`src/rtl/sine_pdm_dac_pkg.sv`:
```
// Shared constants and the sine table generator for the test-tone DAC path.
// sine_rom() is evaluated at elaboration time to build the ROM contents.
package sine_pdm_pkg;

    localparam int SINE_WIDTH  = 8;
    localparam int PHASE_WIDTH = 8;

    // pi in Q30 fixed point
    localparam longint PI_Q30 = 64'sd3373259426;

    // round(127.5 + 127.5*sin(2*pi*p/256)); quarter-wave folded, Taylor series in Q30
    function automatic logic [SINE_WIDTH-1:0] sine_rom(input int p);
        int     q;
        int     h;
        int     a;
        longint x;
        longint x2;
        longint term;
        longint s;
        longint v;
        q    = p & 255;
        h    = q & 127;
        a    = (h <= 64) ? h : 128 - h;
        x    = (longint'(a) * PI_Q30) >>> 7;
        x2   = (x * x) >>> 30;
        term = x;
        s    = x;
        for (int k = 1; k <= 8; k++) begin
            term = -((term * x2) >>> 30) / longint'((2 * k) * (2 * k + 1));
            s    = s + term;
        end
        if (q >= 128) s = -s;
        v = ((longint'(128) <<< 31) + longint'(255) * s) >>> 31;
        return SINE_WIDTH'(v);
    endfunction

endpackage

```
`src/rtl/sine_pdm_dac_if.sv`:
```
// Control strobes and outputs of the sine PDM DAC, grouped for port connection.
interface sine_pdm_dac_if;
    import sine_pdm_pkg::*;

    logic                  sine_ce;
    logic                  sample_load;
    logic [SINE_WIDTH-1:0] sine_out;
    logic                  dac_out;

    modport master (
        output sine_ce,
        output sample_load,
        input  sine_out,
        input  dac_out
    );

    modport slave (
        input  sine_ce,
        input  sample_load,
        output sine_out,
        output dac_out
    );

endinterface

```
`src/rtl/sine_pdm_dac_pdm.sv`:
```
// First-order pulse-density modulator: the carry out of a free-running
// accumulator is the 1-bit DAC stream.
module pdm_modulator #(
    parameter int INPUT_WIDTH = 8
) (
    input  logic                   clk,
    input  logic                   reset,
    input  logic [INPUT_WIDTH-1:0] sample,
    output logic                   dac_out
);

    logic [INPUT_WIDTH-1:0] acc_p0;
    logic [INPUT_WIDTH:0]   sum;

    assign sum = {1'b0, acc_p0} + {1'b0, sample};

    // stage p0: accumulator keeps its residue across sample changes
    always_ff @(posedge clk) begin
        if (reset) begin
            acc_p0  <= '0;
            dac_out <= 1'b0;
        end else begin
            acc_p0  <= sum[INPUT_WIDTH-1:0];
            dac_out <= sum[INPUT_WIDTH];
        end
    end

endmodule

```
`src/rtl/sine_pdm_dac.sv`:
```
// Test-tone DAC path: table sine generator, audio-rate sample-and-hold, and
// a first-order PDM driving a 1-bit output pin.
module sine_pdm_dac
    import sine_pdm_pkg::*;
#(
    parameter int INPUT_WIDTH = 8,
    parameter int PHASE_WIDTH = 8
) (
    input  logic           clk,
    input  logic           reset,
    sine_pdm_dac_if.slave  bus
);

    if (INPUT_WIDTH < SINE_WIDTH || PHASE_WIDTH != sine_pdm_pkg::PHASE_WIDTH) begin : g_bad_cfg
        $error("sine_pdm_dac: unsupported INPUT_WIDTH/PHASE_WIDTH");
    end

    logic [SINE_WIDTH-1:0] rom [2**PHASE_WIDTH];

    for (genvar g = 0; g < 2**PHASE_WIDTH; g++) begin : g_rom
        localparam logic [SINE_WIDTH-1:0] ENTRY = sine_rom(g);
        assign rom[g] = ENTRY;
    end

    logic [PHASE_WIDTH-1:0] phase_p0;
    logic [SINE_WIDTH-1:0]  sine_p1;
    logic [INPUT_WIDTH-1:0] sample_p2;

    // stage p0 phase, p1 ROM lookup, p2 hold register (captures p1 before it updates)
    always_ff @(posedge clk) begin
        if (reset) begin
            phase_p0  <= '0;
            sine_p1   <= SINE_WIDTH'(8'h80);
            sample_p2 <= '0;
        end else begin
            if (bus.sine_ce) phase_p0 <= phase_p0 + PHASE_WIDTH'(1);
            sine_p1 <= rom[phase_p0];
            if (bus.sample_load)
                sample_p2 <= INPUT_WIDTH'(sine_p1) << (INPUT_WIDTH - SINE_WIDTH);
        end
    end

    assign bus.sine_out = sine_p1;

    pdm_modulator #(
        .INPUT_WIDTH(INPUT_WIDTH)
    ) u_pdm (
        .clk     (clk),
        .reset   (reset),
        .sample  (sample_p2),
        .dac_out (bus.dac_out)
    );

endmodule

```
`src/flat_wrapper.sv`:
```
// flat-port wrapper written by rule: the top's interface ports become plain ports
module sine_pdm_dac_flat import sine_pdm_pkg::*;
#(
    parameter int INPUT_WIDTH = 8,
    parameter int PHASE_WIDTH = 8
)
  (clk, reset, bus_sine_ce, bus_sample_load, bus_sine_out, bus_dac_out);
  sine_pdm_dac_if bus_i ();
  input  logic clk;
  input  logic reset;
  input wire logic [$bits(bus_i.sine_ce)-1:0] bus_sine_ce;
  input wire logic [$bits(bus_i.sample_load)-1:0] bus_sample_load;
  output wire logic [$bits(bus_i.sine_out)-1:0] bus_sine_out;
  output wire logic [$bits(bus_i.dac_out)-1:0] bus_dac_out;
  assign bus_i.sine_ce = bus_sine_ce;
  assign bus_i.sample_load = bus_sample_load;
  assign bus_sine_out = bus_i.sine_out;
  assign bus_dac_out = bus_i.dac_out;
  sine_pdm_dac #(.INPUT_WIDTH(INPUT_WIDTH), .PHASE_WIDTH(PHASE_WIDTH)) u_core (.clk(clk), .reset(reset), .bus(bus_i));
endmodule
```
`config.mk`:
```
export PLATFORM = asap7
export DESIGN_NAME = sine_pdm_dac_flat
export DESIGN_NICKNAME = d
export VERILOG_FILES = /design/src/rtl/sine_pdm_dac_pkg.sv /design/src/rtl/sine_pdm_dac_if.sv /design/src/rtl/sine_pdm_dac_pdm.sv /design/src/rtl/sine_pdm_dac.sv /design/src/flat_wrapper.sv
export SDC_FILE = /design/constraint.sdc
export NUM_CORES = 1
export LEC_CHECK = 0
export BUFFER_PORTS_ARGS = -buffer_cell BUFx2_ASAP7_75t_R
export CORE_MARGIN = 2.5
export CORE_UTILIZATION = 50
export CORNER = TC
export CTS_CLUSTER_SIZE = 12
export DETAILED_ROUTE_END_ITERATION = 16
export PLACE_DENSITY = 0.75
export REMOVE_ABC_BUFFERS = 1
export SETUP_SLACK_MARGIN = 50.0
export SLEW_MARGIN = 0
export SYNTH_ARGS = -nofsm -noshare
export SYNTH_HDL_FRONTEND = slang
export SYNTH_SLANG_ARGS = --single-unit
```
`constraint.sdc`:
```
# times in ps, capacitances in fF
create_clock -name clk -period 1000 [get_ports clk]
set_clock_uncertainty 15 [all_clocks]
set_input_delay 100 -clock clk [delete_from_list [all_inputs] [get_ports clk]]
set_output_delay 100 -clock clk [all_outputs]
set_load 2 [all_outputs]
```
Word level (Yosys, flattened, before mapping)
Memories as Yosys holds them, arrays and structs flattened. A register that Yosys moved wholly into a read port is not among the register bits.
Index checks and enable logic that the tools add are counted.
{"block": "op_classes", "n_addsub": 2, "multipliers": 0, "div": 0, "magnitude_cmp": 0, "n_eq_ne": 0, "shifts": 0, "muxes": 0, "bitwise_logic": 1, "reduce_logical": 0}
{"cell": "adder 8 x 8 -> 9 bit", "count": 1}
{"cell": "inverter 8 -> 9 bit", "count": 1}
{"cell": "adder 8 x 1 -> 8 bit (second input constant)", "count": 1}
{"block": "word_totals", "regBits": 25, "latchBits": 0, "ram_bits": 0, "romBits": 2048, "in_bits": 4, "wordCells": 8, "memories": 1}
{"memory": "(no name shown)", "depth": 256, "word_bits": 8, "read_ports": 1, "rd_ports_with_merged_regs": 1, "wr": 0, "line": "sine_pdm_dac.sv:37", "text": "sine_p1 <= rom[phase_p0];"}

Longest topological paths before layout
Gate-level depths: netlist of the first run.
{"block": "depth", "ltp_word": 1, "ltp_mapped": 10, "mapped_depth_nobuf": 10}

Modules after synthesis
Synthesis of the first run repeated with hierarchy kept, for this count alone.
{"block": "unflattened", "hier_cells": 423, "hier_area_um2": 46.598}
{"module": "sine_pdm_dac", "n_inst": 1, "cells_each": 341, "area_each_um2": 36.567}
{"module": "pdm_modulator", "n_inst": 1, "cells_each": 82, "area_each_um2": 10.031}

Worst setup path after synthesis of the first run
Ideal clock, no wire load.
{"block": "synth_timing", "kind": "reg-to-reg", "start": "reg u_core.sample_p2[0]", "end": "reg u_core.u_pdm.dac_out", "setup_ps": 20.1, "t_arrival_ps": 311.4, "t_required_ps": 964.9, "setup_slack_ps": 653.5, "stages_incl_launch_ff": 11, "n_path_buf": 0, "period_less_slack_ps": 346.5, "cell_sequence": "DFFHQNx1 OR2x2 INVx1 FAx1 MAJx2 MAJx2 MAJx2 MAJx2 MAJx2 MAJx2 NOR2x1"}
{"block": "synth_between", "elab_chain_cells": 1}
{"element": "from (decl)", "line": "sine_pdm_dac.sv:27", "text": "logic [INPUT_WIDTH-1:0] sample_p2;"}
{"element": "from (signal assigned)", "line": "sine_pdm_dac.sv:39", "text": "sample_p2 <= INPUT_WIDTH'(sine_p1) << (INPUT_WIDTH - SINE_WIDTH);"}
{"element": "adder 8 x 8 -> 9 bit", "line": "sine_pdm_dac_pdm.sv:15", "text": "assign sum = {1'b0, acc_p0} + {1'b0, sample};"}
{"element": "to (signal assigned)", "line": "sine_pdm_dac_pdm.sv:24", "text": "dac_out <= sum[INPUT_WIDTH];"}
{"element": "to (decl)", "line": "sine_pdm_dac_pdm.sv:9", "text": "output logic dac_out"}
Every way passes these cells.
A chain may end at the register's enable or synchronous reset.

Worst setup path in the final report of the first run
{"block": "layout_timing", "start": "reg u_core.phase_p0[1]", "end": "reg u_core.sine_p1[2], in the netlist u_core.bus.sine_out[2]"}
{"block": "layout_between", "elab_chain_cells": 1}
{"element": "from (decl)", "line": "sine_pdm_dac.sv:25", "text": "logic [PHASE_WIDTH-1:0] phase_p0;"}
{"element": "from (signal assigned)", "line": "sine_pdm_dac.sv:36", "text": "if (bus.sine_ce) phase_p0 <= phase_p0 + PHASE_WIDTH'(1);"}
{"element": "inverter 8 -> 9 bit (not written as such)", "line": "sine_pdm_dac.sv:37"}
{"element": "to (decl)", "line": "sine_pdm_dac.sv:26", "text": "logic [SINE_WIDTH-1:0] sine_p1;"}
Every way passes these cells.

==> metrics.cfg, run 1 <==
[detailed_routing]
detail-route-antenna-nets = 0
wl_m3_um = 406
first_iter_violations = 94
wirelength_um = 777
dr.pass1.iters = 4
vias = 3054
wl_per_cell_um = 1.877
via_per_inst = 7.377
wl_m2_um = 291
routed-wl-m4_um = 71
top_layer_used = M5
drc = 0

[synthesis]
synth_area_sq_um = 41.73
yosys_warnings = 1
ys_async_sr_fraction = 0
synthTopCellsByCount = 35 x INVx1, 33 x DFFHQNx1, 25 x AND2x2, 25 x AO21x1, 25 x NAND2x1
yosysTopAreaCellShare = 0.2306
yosysSeqAreaShare = 0.2306
synth_cell_type_count = 40
synthCells = 354
avgSynthCellArea_sq_um = 0.1179
synth_ff_type = DFFHQNx1
synth_most_common_cell = INVx1
ys_ff_latch = 33
yosys-top-cells-area = DFFHQNx1 23%, OA211x2 5.6%, AND2x2 5.2%
yosys.area.top_type = DFFHQNx1

[power]
pwr-share-comb = 0.264
pwr-share-clk = 0.260
p_seq_frac = 0.475
intPower_mw = 0.06486
p_switching_mw = 0.02761
power_per_cell_area_nw_per_um2 = 2147
ir_drop_v = 0.0007071
p_sw_frac = 0.2985
leakagePower_nw = 40.47

[clock_network]
numCtsBuffers = 5
cts_resized = 0
htreeDepth = 2
cts_buffer_depth = 2
post-cts-setup-buffers = 0
cts_hold_buffers = 0
cts_root_buf = BUFx2
cts_tree = built
cts.sinks = 33
clk_latency_ps = 53
clk_pin_slew_ps = 35

[placed_design]
gp_congestion = 0.5191
portBuffers = 12
dp_cells = 406
dpl_worst_slack_ps = 603.8
hpwlAfterDp_um = 547.1

[grt]
grt_pass1_wl_mm = 1.241
globalRouteOverflowTotal = 0
grt_use_total = 0.04607
grt_max_degree = 40
grt_pass1_vias = 2657

[final_layout]
drive_gt1_frac = 0.3707
num_antenna_cells = 0
fillCellCount = 449
layout.nets = 352
area_growth_pct = 3.249
fin_util = 0.5330
fin_cells = 414

[run_status]
status = completed

[floorplan]
die_w_um = 14.14
num_rows = 33
die_y_um = 14.14
initial_core_util = 0.5162
core-area_sq_um = 80.83
io_pins = 13
die_area_sq_um = 199.8

[worst_setup_path]
endpoint = u_core.bus.sine_out[2]$_SDFF_PP0_
crit_start = u_core.phase_p0[1]$_SDFFE_PP0P_
crit_type = flip-flop to flip-flop
reg2reg_to = u_core.bus.sine_out[2]$_SDFF_PP0_
r2r-start = u_core.phase_p0[1]$_SDFFE_PP0P_
end_kind = flip-flop
required_ps = 1037
cp-start-kind = flip-flop
regToRegSetupSlack_ps = 590
reg2reg_depth = 8
path_max_fanout = 39
crit_arrival_ps = 447

[timing]
worst_slack_ps = 590.2
fin_setup_tns_ps = 0
min_period_ps = 409.8
drv_slew = 0
max_slew_margin = 0.4719
rsz0062_at_grt = no
fin_crit_sh = 0.4098
hold_violations = 0
fmax_mhz = 2440
finalSetupViolCount = 0
worst_pin_slew_ps = 169.0

[flow_run]
maxCapViolCount = 0

[worst_hold_path]
hp-class = primary input to flip-flop
hold_path_depth = 2

kinds of logic after synthesis:
kind of cell,synth area share
adders and majority gates,0.03948
and+or+nand+nor,0.2596
buffers and inverters,0.1017
DFF,0.2306
AOI/OAI and AO/OA,0.2904
xor gates and xnor gates,0.07827
placed cells by master (no fill, tap or decap), types with 16 or more instances in the layout:
cell      instances
INVx1            35
DFFHQNx1         33
NAND2x1          25
AND2x2           25
AO21x1           25
OA211x2          20
OR3x1            17
AND3x1           17
BUFx2            17
NOR2x1           16
worst max-delay path: stages, from the launching register on:
cell and delay [ps]:
DFFHQNx1 55, BUFx3 54, INVx1 68, AND2x2 47
XNOR2x1 22, OA21x2 27, OA33x2 38, OA211x2 38
AO221x1 28
registers in the layout, indices dropped and copies added (netlist names):
| signal | cells |
|---|---|
| u_core.bus.sine_out | 8 |
| u_core.phase_p0 | 8 |
| u_core.u_pdm.dac_out | 1 |
| u_core.sample_p2 | 8 |
| u_core.u_pdm.acc_p0 | 8 |
final cells by class:
cell class | instances | area, sq um | area share
clock inverters | 2 | 0.1458 | 0.003384
repair buffers | 17 | 1.312 | 0.03046
multi-input cells | 253 | 27.86 | 0.6467
well taps | 66 | 1.925 | 0.04467
inverters | 37 | 1.648 | 0.03824
clock buffers | 6 | 0.5686 | 0.01320
flip-flops and latches | 33 | 9.623 | 0.2234
layer usage:
metal / GRT usage / vias to the layer above
M1: - / 1208
M2: 0.1057 / 1628
M3: 0.09754 / 199
M4: 0.01104 / 19
M5: 0.006134 / 0
M6: 0 / 0
M7: 0 / -
through the flow:
step	total power, mW	hold WS, ps	instance area, sq um
global route	0.09498	44.69	43.08
finish	0.09251	45.59	43.08
detailed placement	0.07006	66.01	42.37
CTS	0.09283	45.44	43.08
global placement	0.06985	63.78	42.37
floorplan	0.06691	59.80	39.13
worst min-delay path by stage:
stage	startpoint	end	slack, ps
after floorplan	u_core.sample_p2[7]$_SDFFE_PP0P_	u_core.u_pdm.dac_out$_SDFF_PP0_	60
after global placement	u_core.u_pdm.acc_p0[7]$_SDFF_PP0_	u_core.u_pdm.dac_out$_SDFF_PP0_	64
after detailed placement	u_core.u_pdm.acc_p0[7]$_SDFF_PP0_	u_core.u_pdm.dac_out$_SDFF_PP0_	66
after CTS	reset	u_core.u_pdm.dac_out$_SDFF_PP0_	45
after global routing	reset	u_core.u_pdm.dac_out$_SDFF_PP0_	45
final	reset	u_core.u_pdm.dac_out$_SDFF_PP0_	46
power by group through the flow:
stage	clock network (mW)	logic [mW]	registers (mW)
after CTS	0.0244	0.0244	0.0440
after floorplan	0	0.0192	0.0477
after global routing	0.0253	0.0255	0.0442
final	0.0241	0.0244	0.0440
after detailed placement	0	0.0243	0.0457
after global placement	0	0.0242	0.0457
(Power assumes the default switching activity.)
==> run 2: changes to the inputs <==
--- a/config.mk
+++ b/config.mk
@@ -11,7 +11,7 @@
 export CORNER = TC
 export CTS_CLUSTER_SIZE = 12
 export DETAILED_ROUTE_END_ITERATION = 16
-export PLACE_DENSITY = 0.75
+export PLACE_DENSITY = 0.77
 export REMOVE_ABC_BUFFERS = 1
 export SETUP_SLACK_MARGIN = 50.0
 export SLEW_MARGIN = 0
==> constraint.sdc (replaced) <==
# times in ps, capacitances in fF
create_clock -name clk -period 360 [get_ports clk]
set_clock_uncertainty 15 [all_clocks]
set_input_delay 36 -clock clk [delete_from_list [all_inputs] [get_ports clk]]
set_output_delay 36 -clock clk [all_outputs]
set_load 2 [all_outputs]
==> metrics.cfg, run 2 (synthesis gave the netlist of run 1 again) <==
[power]
leakagePower_nw = 50.92  ; +26%
ir_drop_v = 0.002416  ; +240%
power_per_cell_area_nw_per_um2 = 6326  ; +190%

[timing]
hold_slack_ps = 15.17  ; -30.42 ps
drv_slew = 0  ; unchanged
finalSetupViolCount = 0  ; unchanged
fmax_mhz = 2965  ; +22%
rsz0062_at_grt = yes
hold_violations = 0  ; unchanged
fin_setup_tns_ps = 0  ; unchanged
fin_crit_sh = 0.9367  ; +0.5269
worst_pin_slew_ps = 85.53  ; -83.47 ps
min_period_ps = 337.2  ; -72.55 ps
max_slew_margin = 0.7327  ; +0.2608

[clock_network]
clk_latency_ps = 55  ; +2 ps
cts_tree = built
htreeDepth = 2  ; unchanged
cts_buffer_depth = 2  ; unchanged
cts_root_buf = BUFx2
cts.sinks = 33  ; unchanged
clk_pin_slew_ps = 34  ; about the same
numCtsBuffers = 5  ; unchanged

[floorplan]
io_pins = 13  ; unchanged
die_y_um = 14.14  ; unchanged
core-area_sq_um = 80.83  ; unchanged
die_area_sq_um = 199.8  ; unchanged
die_w_um = 14.14  ; unchanged
initial_core_util = 0.5162  ; unchanged
num_rows = 33  ; unchanged

[placed_design]
hpwlAfterDp_um = 596.1  ; +9.0%
portBuffers = 12  ; unchanged
place_area_sq_um = 43.77  ; +3.3%
dp_cells = 420  ; +3.4%
gp_congestion = 0.5236  ; +0.87%

[detailed_routing]
first_iter_violations = 106  ; +13%
dr.pass1.iters = 4  ; unchanged
detail-route-antenna-nets = 0  ; unchanged
wirelength_um = 880  ; +13%
vias = 3298  ; +8.0%
wl_per_cell_um = 1.943  ; +3.5%
via_per_inst = 7.280  ; -1.3%
drc = 0  ; unchanged

[worst_hold_path]
hp-class = primary input to flip-flop
hold_path_depth = 4  ; +2

[final_layout]
layout.nets = 391  ; +11%
drive_gt1_frac = 0.4548  ; +0.08409
layout_common_cells = 31 x INVx1, 31 x DFFHQNx1, 30 x BUFx3
fin_cells = 453  ; +9.4%
final_cell_area_sq_um = 47.79  ; +11%
area_growth_pct = 14.54
num_antenna_cells = 0  ; unchanged
fin_util = 0.5913  ; +0.05826

[worst_setup_path]
reg2reg_depth = 10  ; +2
path_max_fanout = 2  ; -95%
crit_arrival_ps = 364  ; -84 ps
crit_type = flip-flop to flip-flop
cp-start-kind = flip-flop
end_kind = flip-flop
required_ps = 387  ; -651 ps

[grt]
grt_pass1_wl_mm = 1.350  ; +8.8%
grt_use_total = 0.05074  ; +0.004674
grt_max_degree = 35  ; -13%
grt_pass1_vias = 2927  ; +10%
globalRouteOverflowTotal = 0  ; unchanged

[flow_run]
maxCapViolCount = 0  ; unchanged

[run_status]
status = completed

-- run 2: final timing paths --
check | start | endpoint | slack (ps)
worst min-delay path | reset | u_core.u_pdm.acc_p0[1]$_SDFF_PP0_ | 15
worst max-delay path | u_core.u_pdm.acc_p0[0]$_SDFF_PP0_ | u_core.u_pdm.dac_out$_SDFF_PP0_ | 23
worst min register to register | u_core.bus.sine_out[6]$_SDFF_PP0_ | u_core.sample_p2[6]$_SDFFE_PP0P_ | 62
worst max register to register | u_core.u_pdm.acc_p0[0]$_SDFF_PP0_ | u_core.u_pdm.dac_out$_SDFF_PP0_ | 23
-- run 2: final cells by class --
cell class	instances	area, sq um
clock buffers	8	1.210
inverters	37	1.706
multi-input cells	253	28.05
well taps	66	1.925
fillers	433	33.04
repair buffers	56	5.249
flip-flops and latches	33	9.652
-- run 2: what timing repair did --
action                                  4_1_cts  5_1_grt
pin swaps                                     4        1
cloned                                        0        4
resized for setup                             8       18
hold buffers                                  2        1
hold endpoints to repair                      2        1
endpoints found under the setup margin        9        7
setup buffers                                 7       11
-- run 2: report_power, final --
| part | internal, mW | total (mW) | switching (mW) |
|---|---|---|---|
| Clock | 0.0647 | 0.105 | 0.0406 |
| Sequential | 0.117 | 0.123 | 0.00630 |
| Combinational | 0.0404 | 0.0741 | 0.0336 |
-- run 2: per-layer routing --
metal | share of wire | track usage | routed length (um)
M6 | 0 | 0 | 0
M7 | 0 | 0 | 0
M2 | 0.36 | 0.1128 | 317
M3 | 0.53 | 0.1082 | 468
M5 | 0.013 | 0.009814 | 11
M4 | 0.093 | 0.01224 | 82
-- run 2: worst max-delay path, cell delays in order, from the launching register on --
cell and delay [ps]:
DFFHQNx1 58, OR2x2 29, INVx2 10, FAx1 21, MAJx2 34, MAJx2 30, MAJx2 29, MAJx2 30
MAJx2 29, MAJx2 28, NOR2x1 10
-- run 2: per-stage QoR --
step                total power [mW]  setup slack, ps
floorplan                     0.1858           -97.49
CTS                           0.3004            21.73
global route                  0.3098            11.61
detailed placement            0.1970            7.792
global placement              0.1962            13.84
finish                        0.3024            22.78
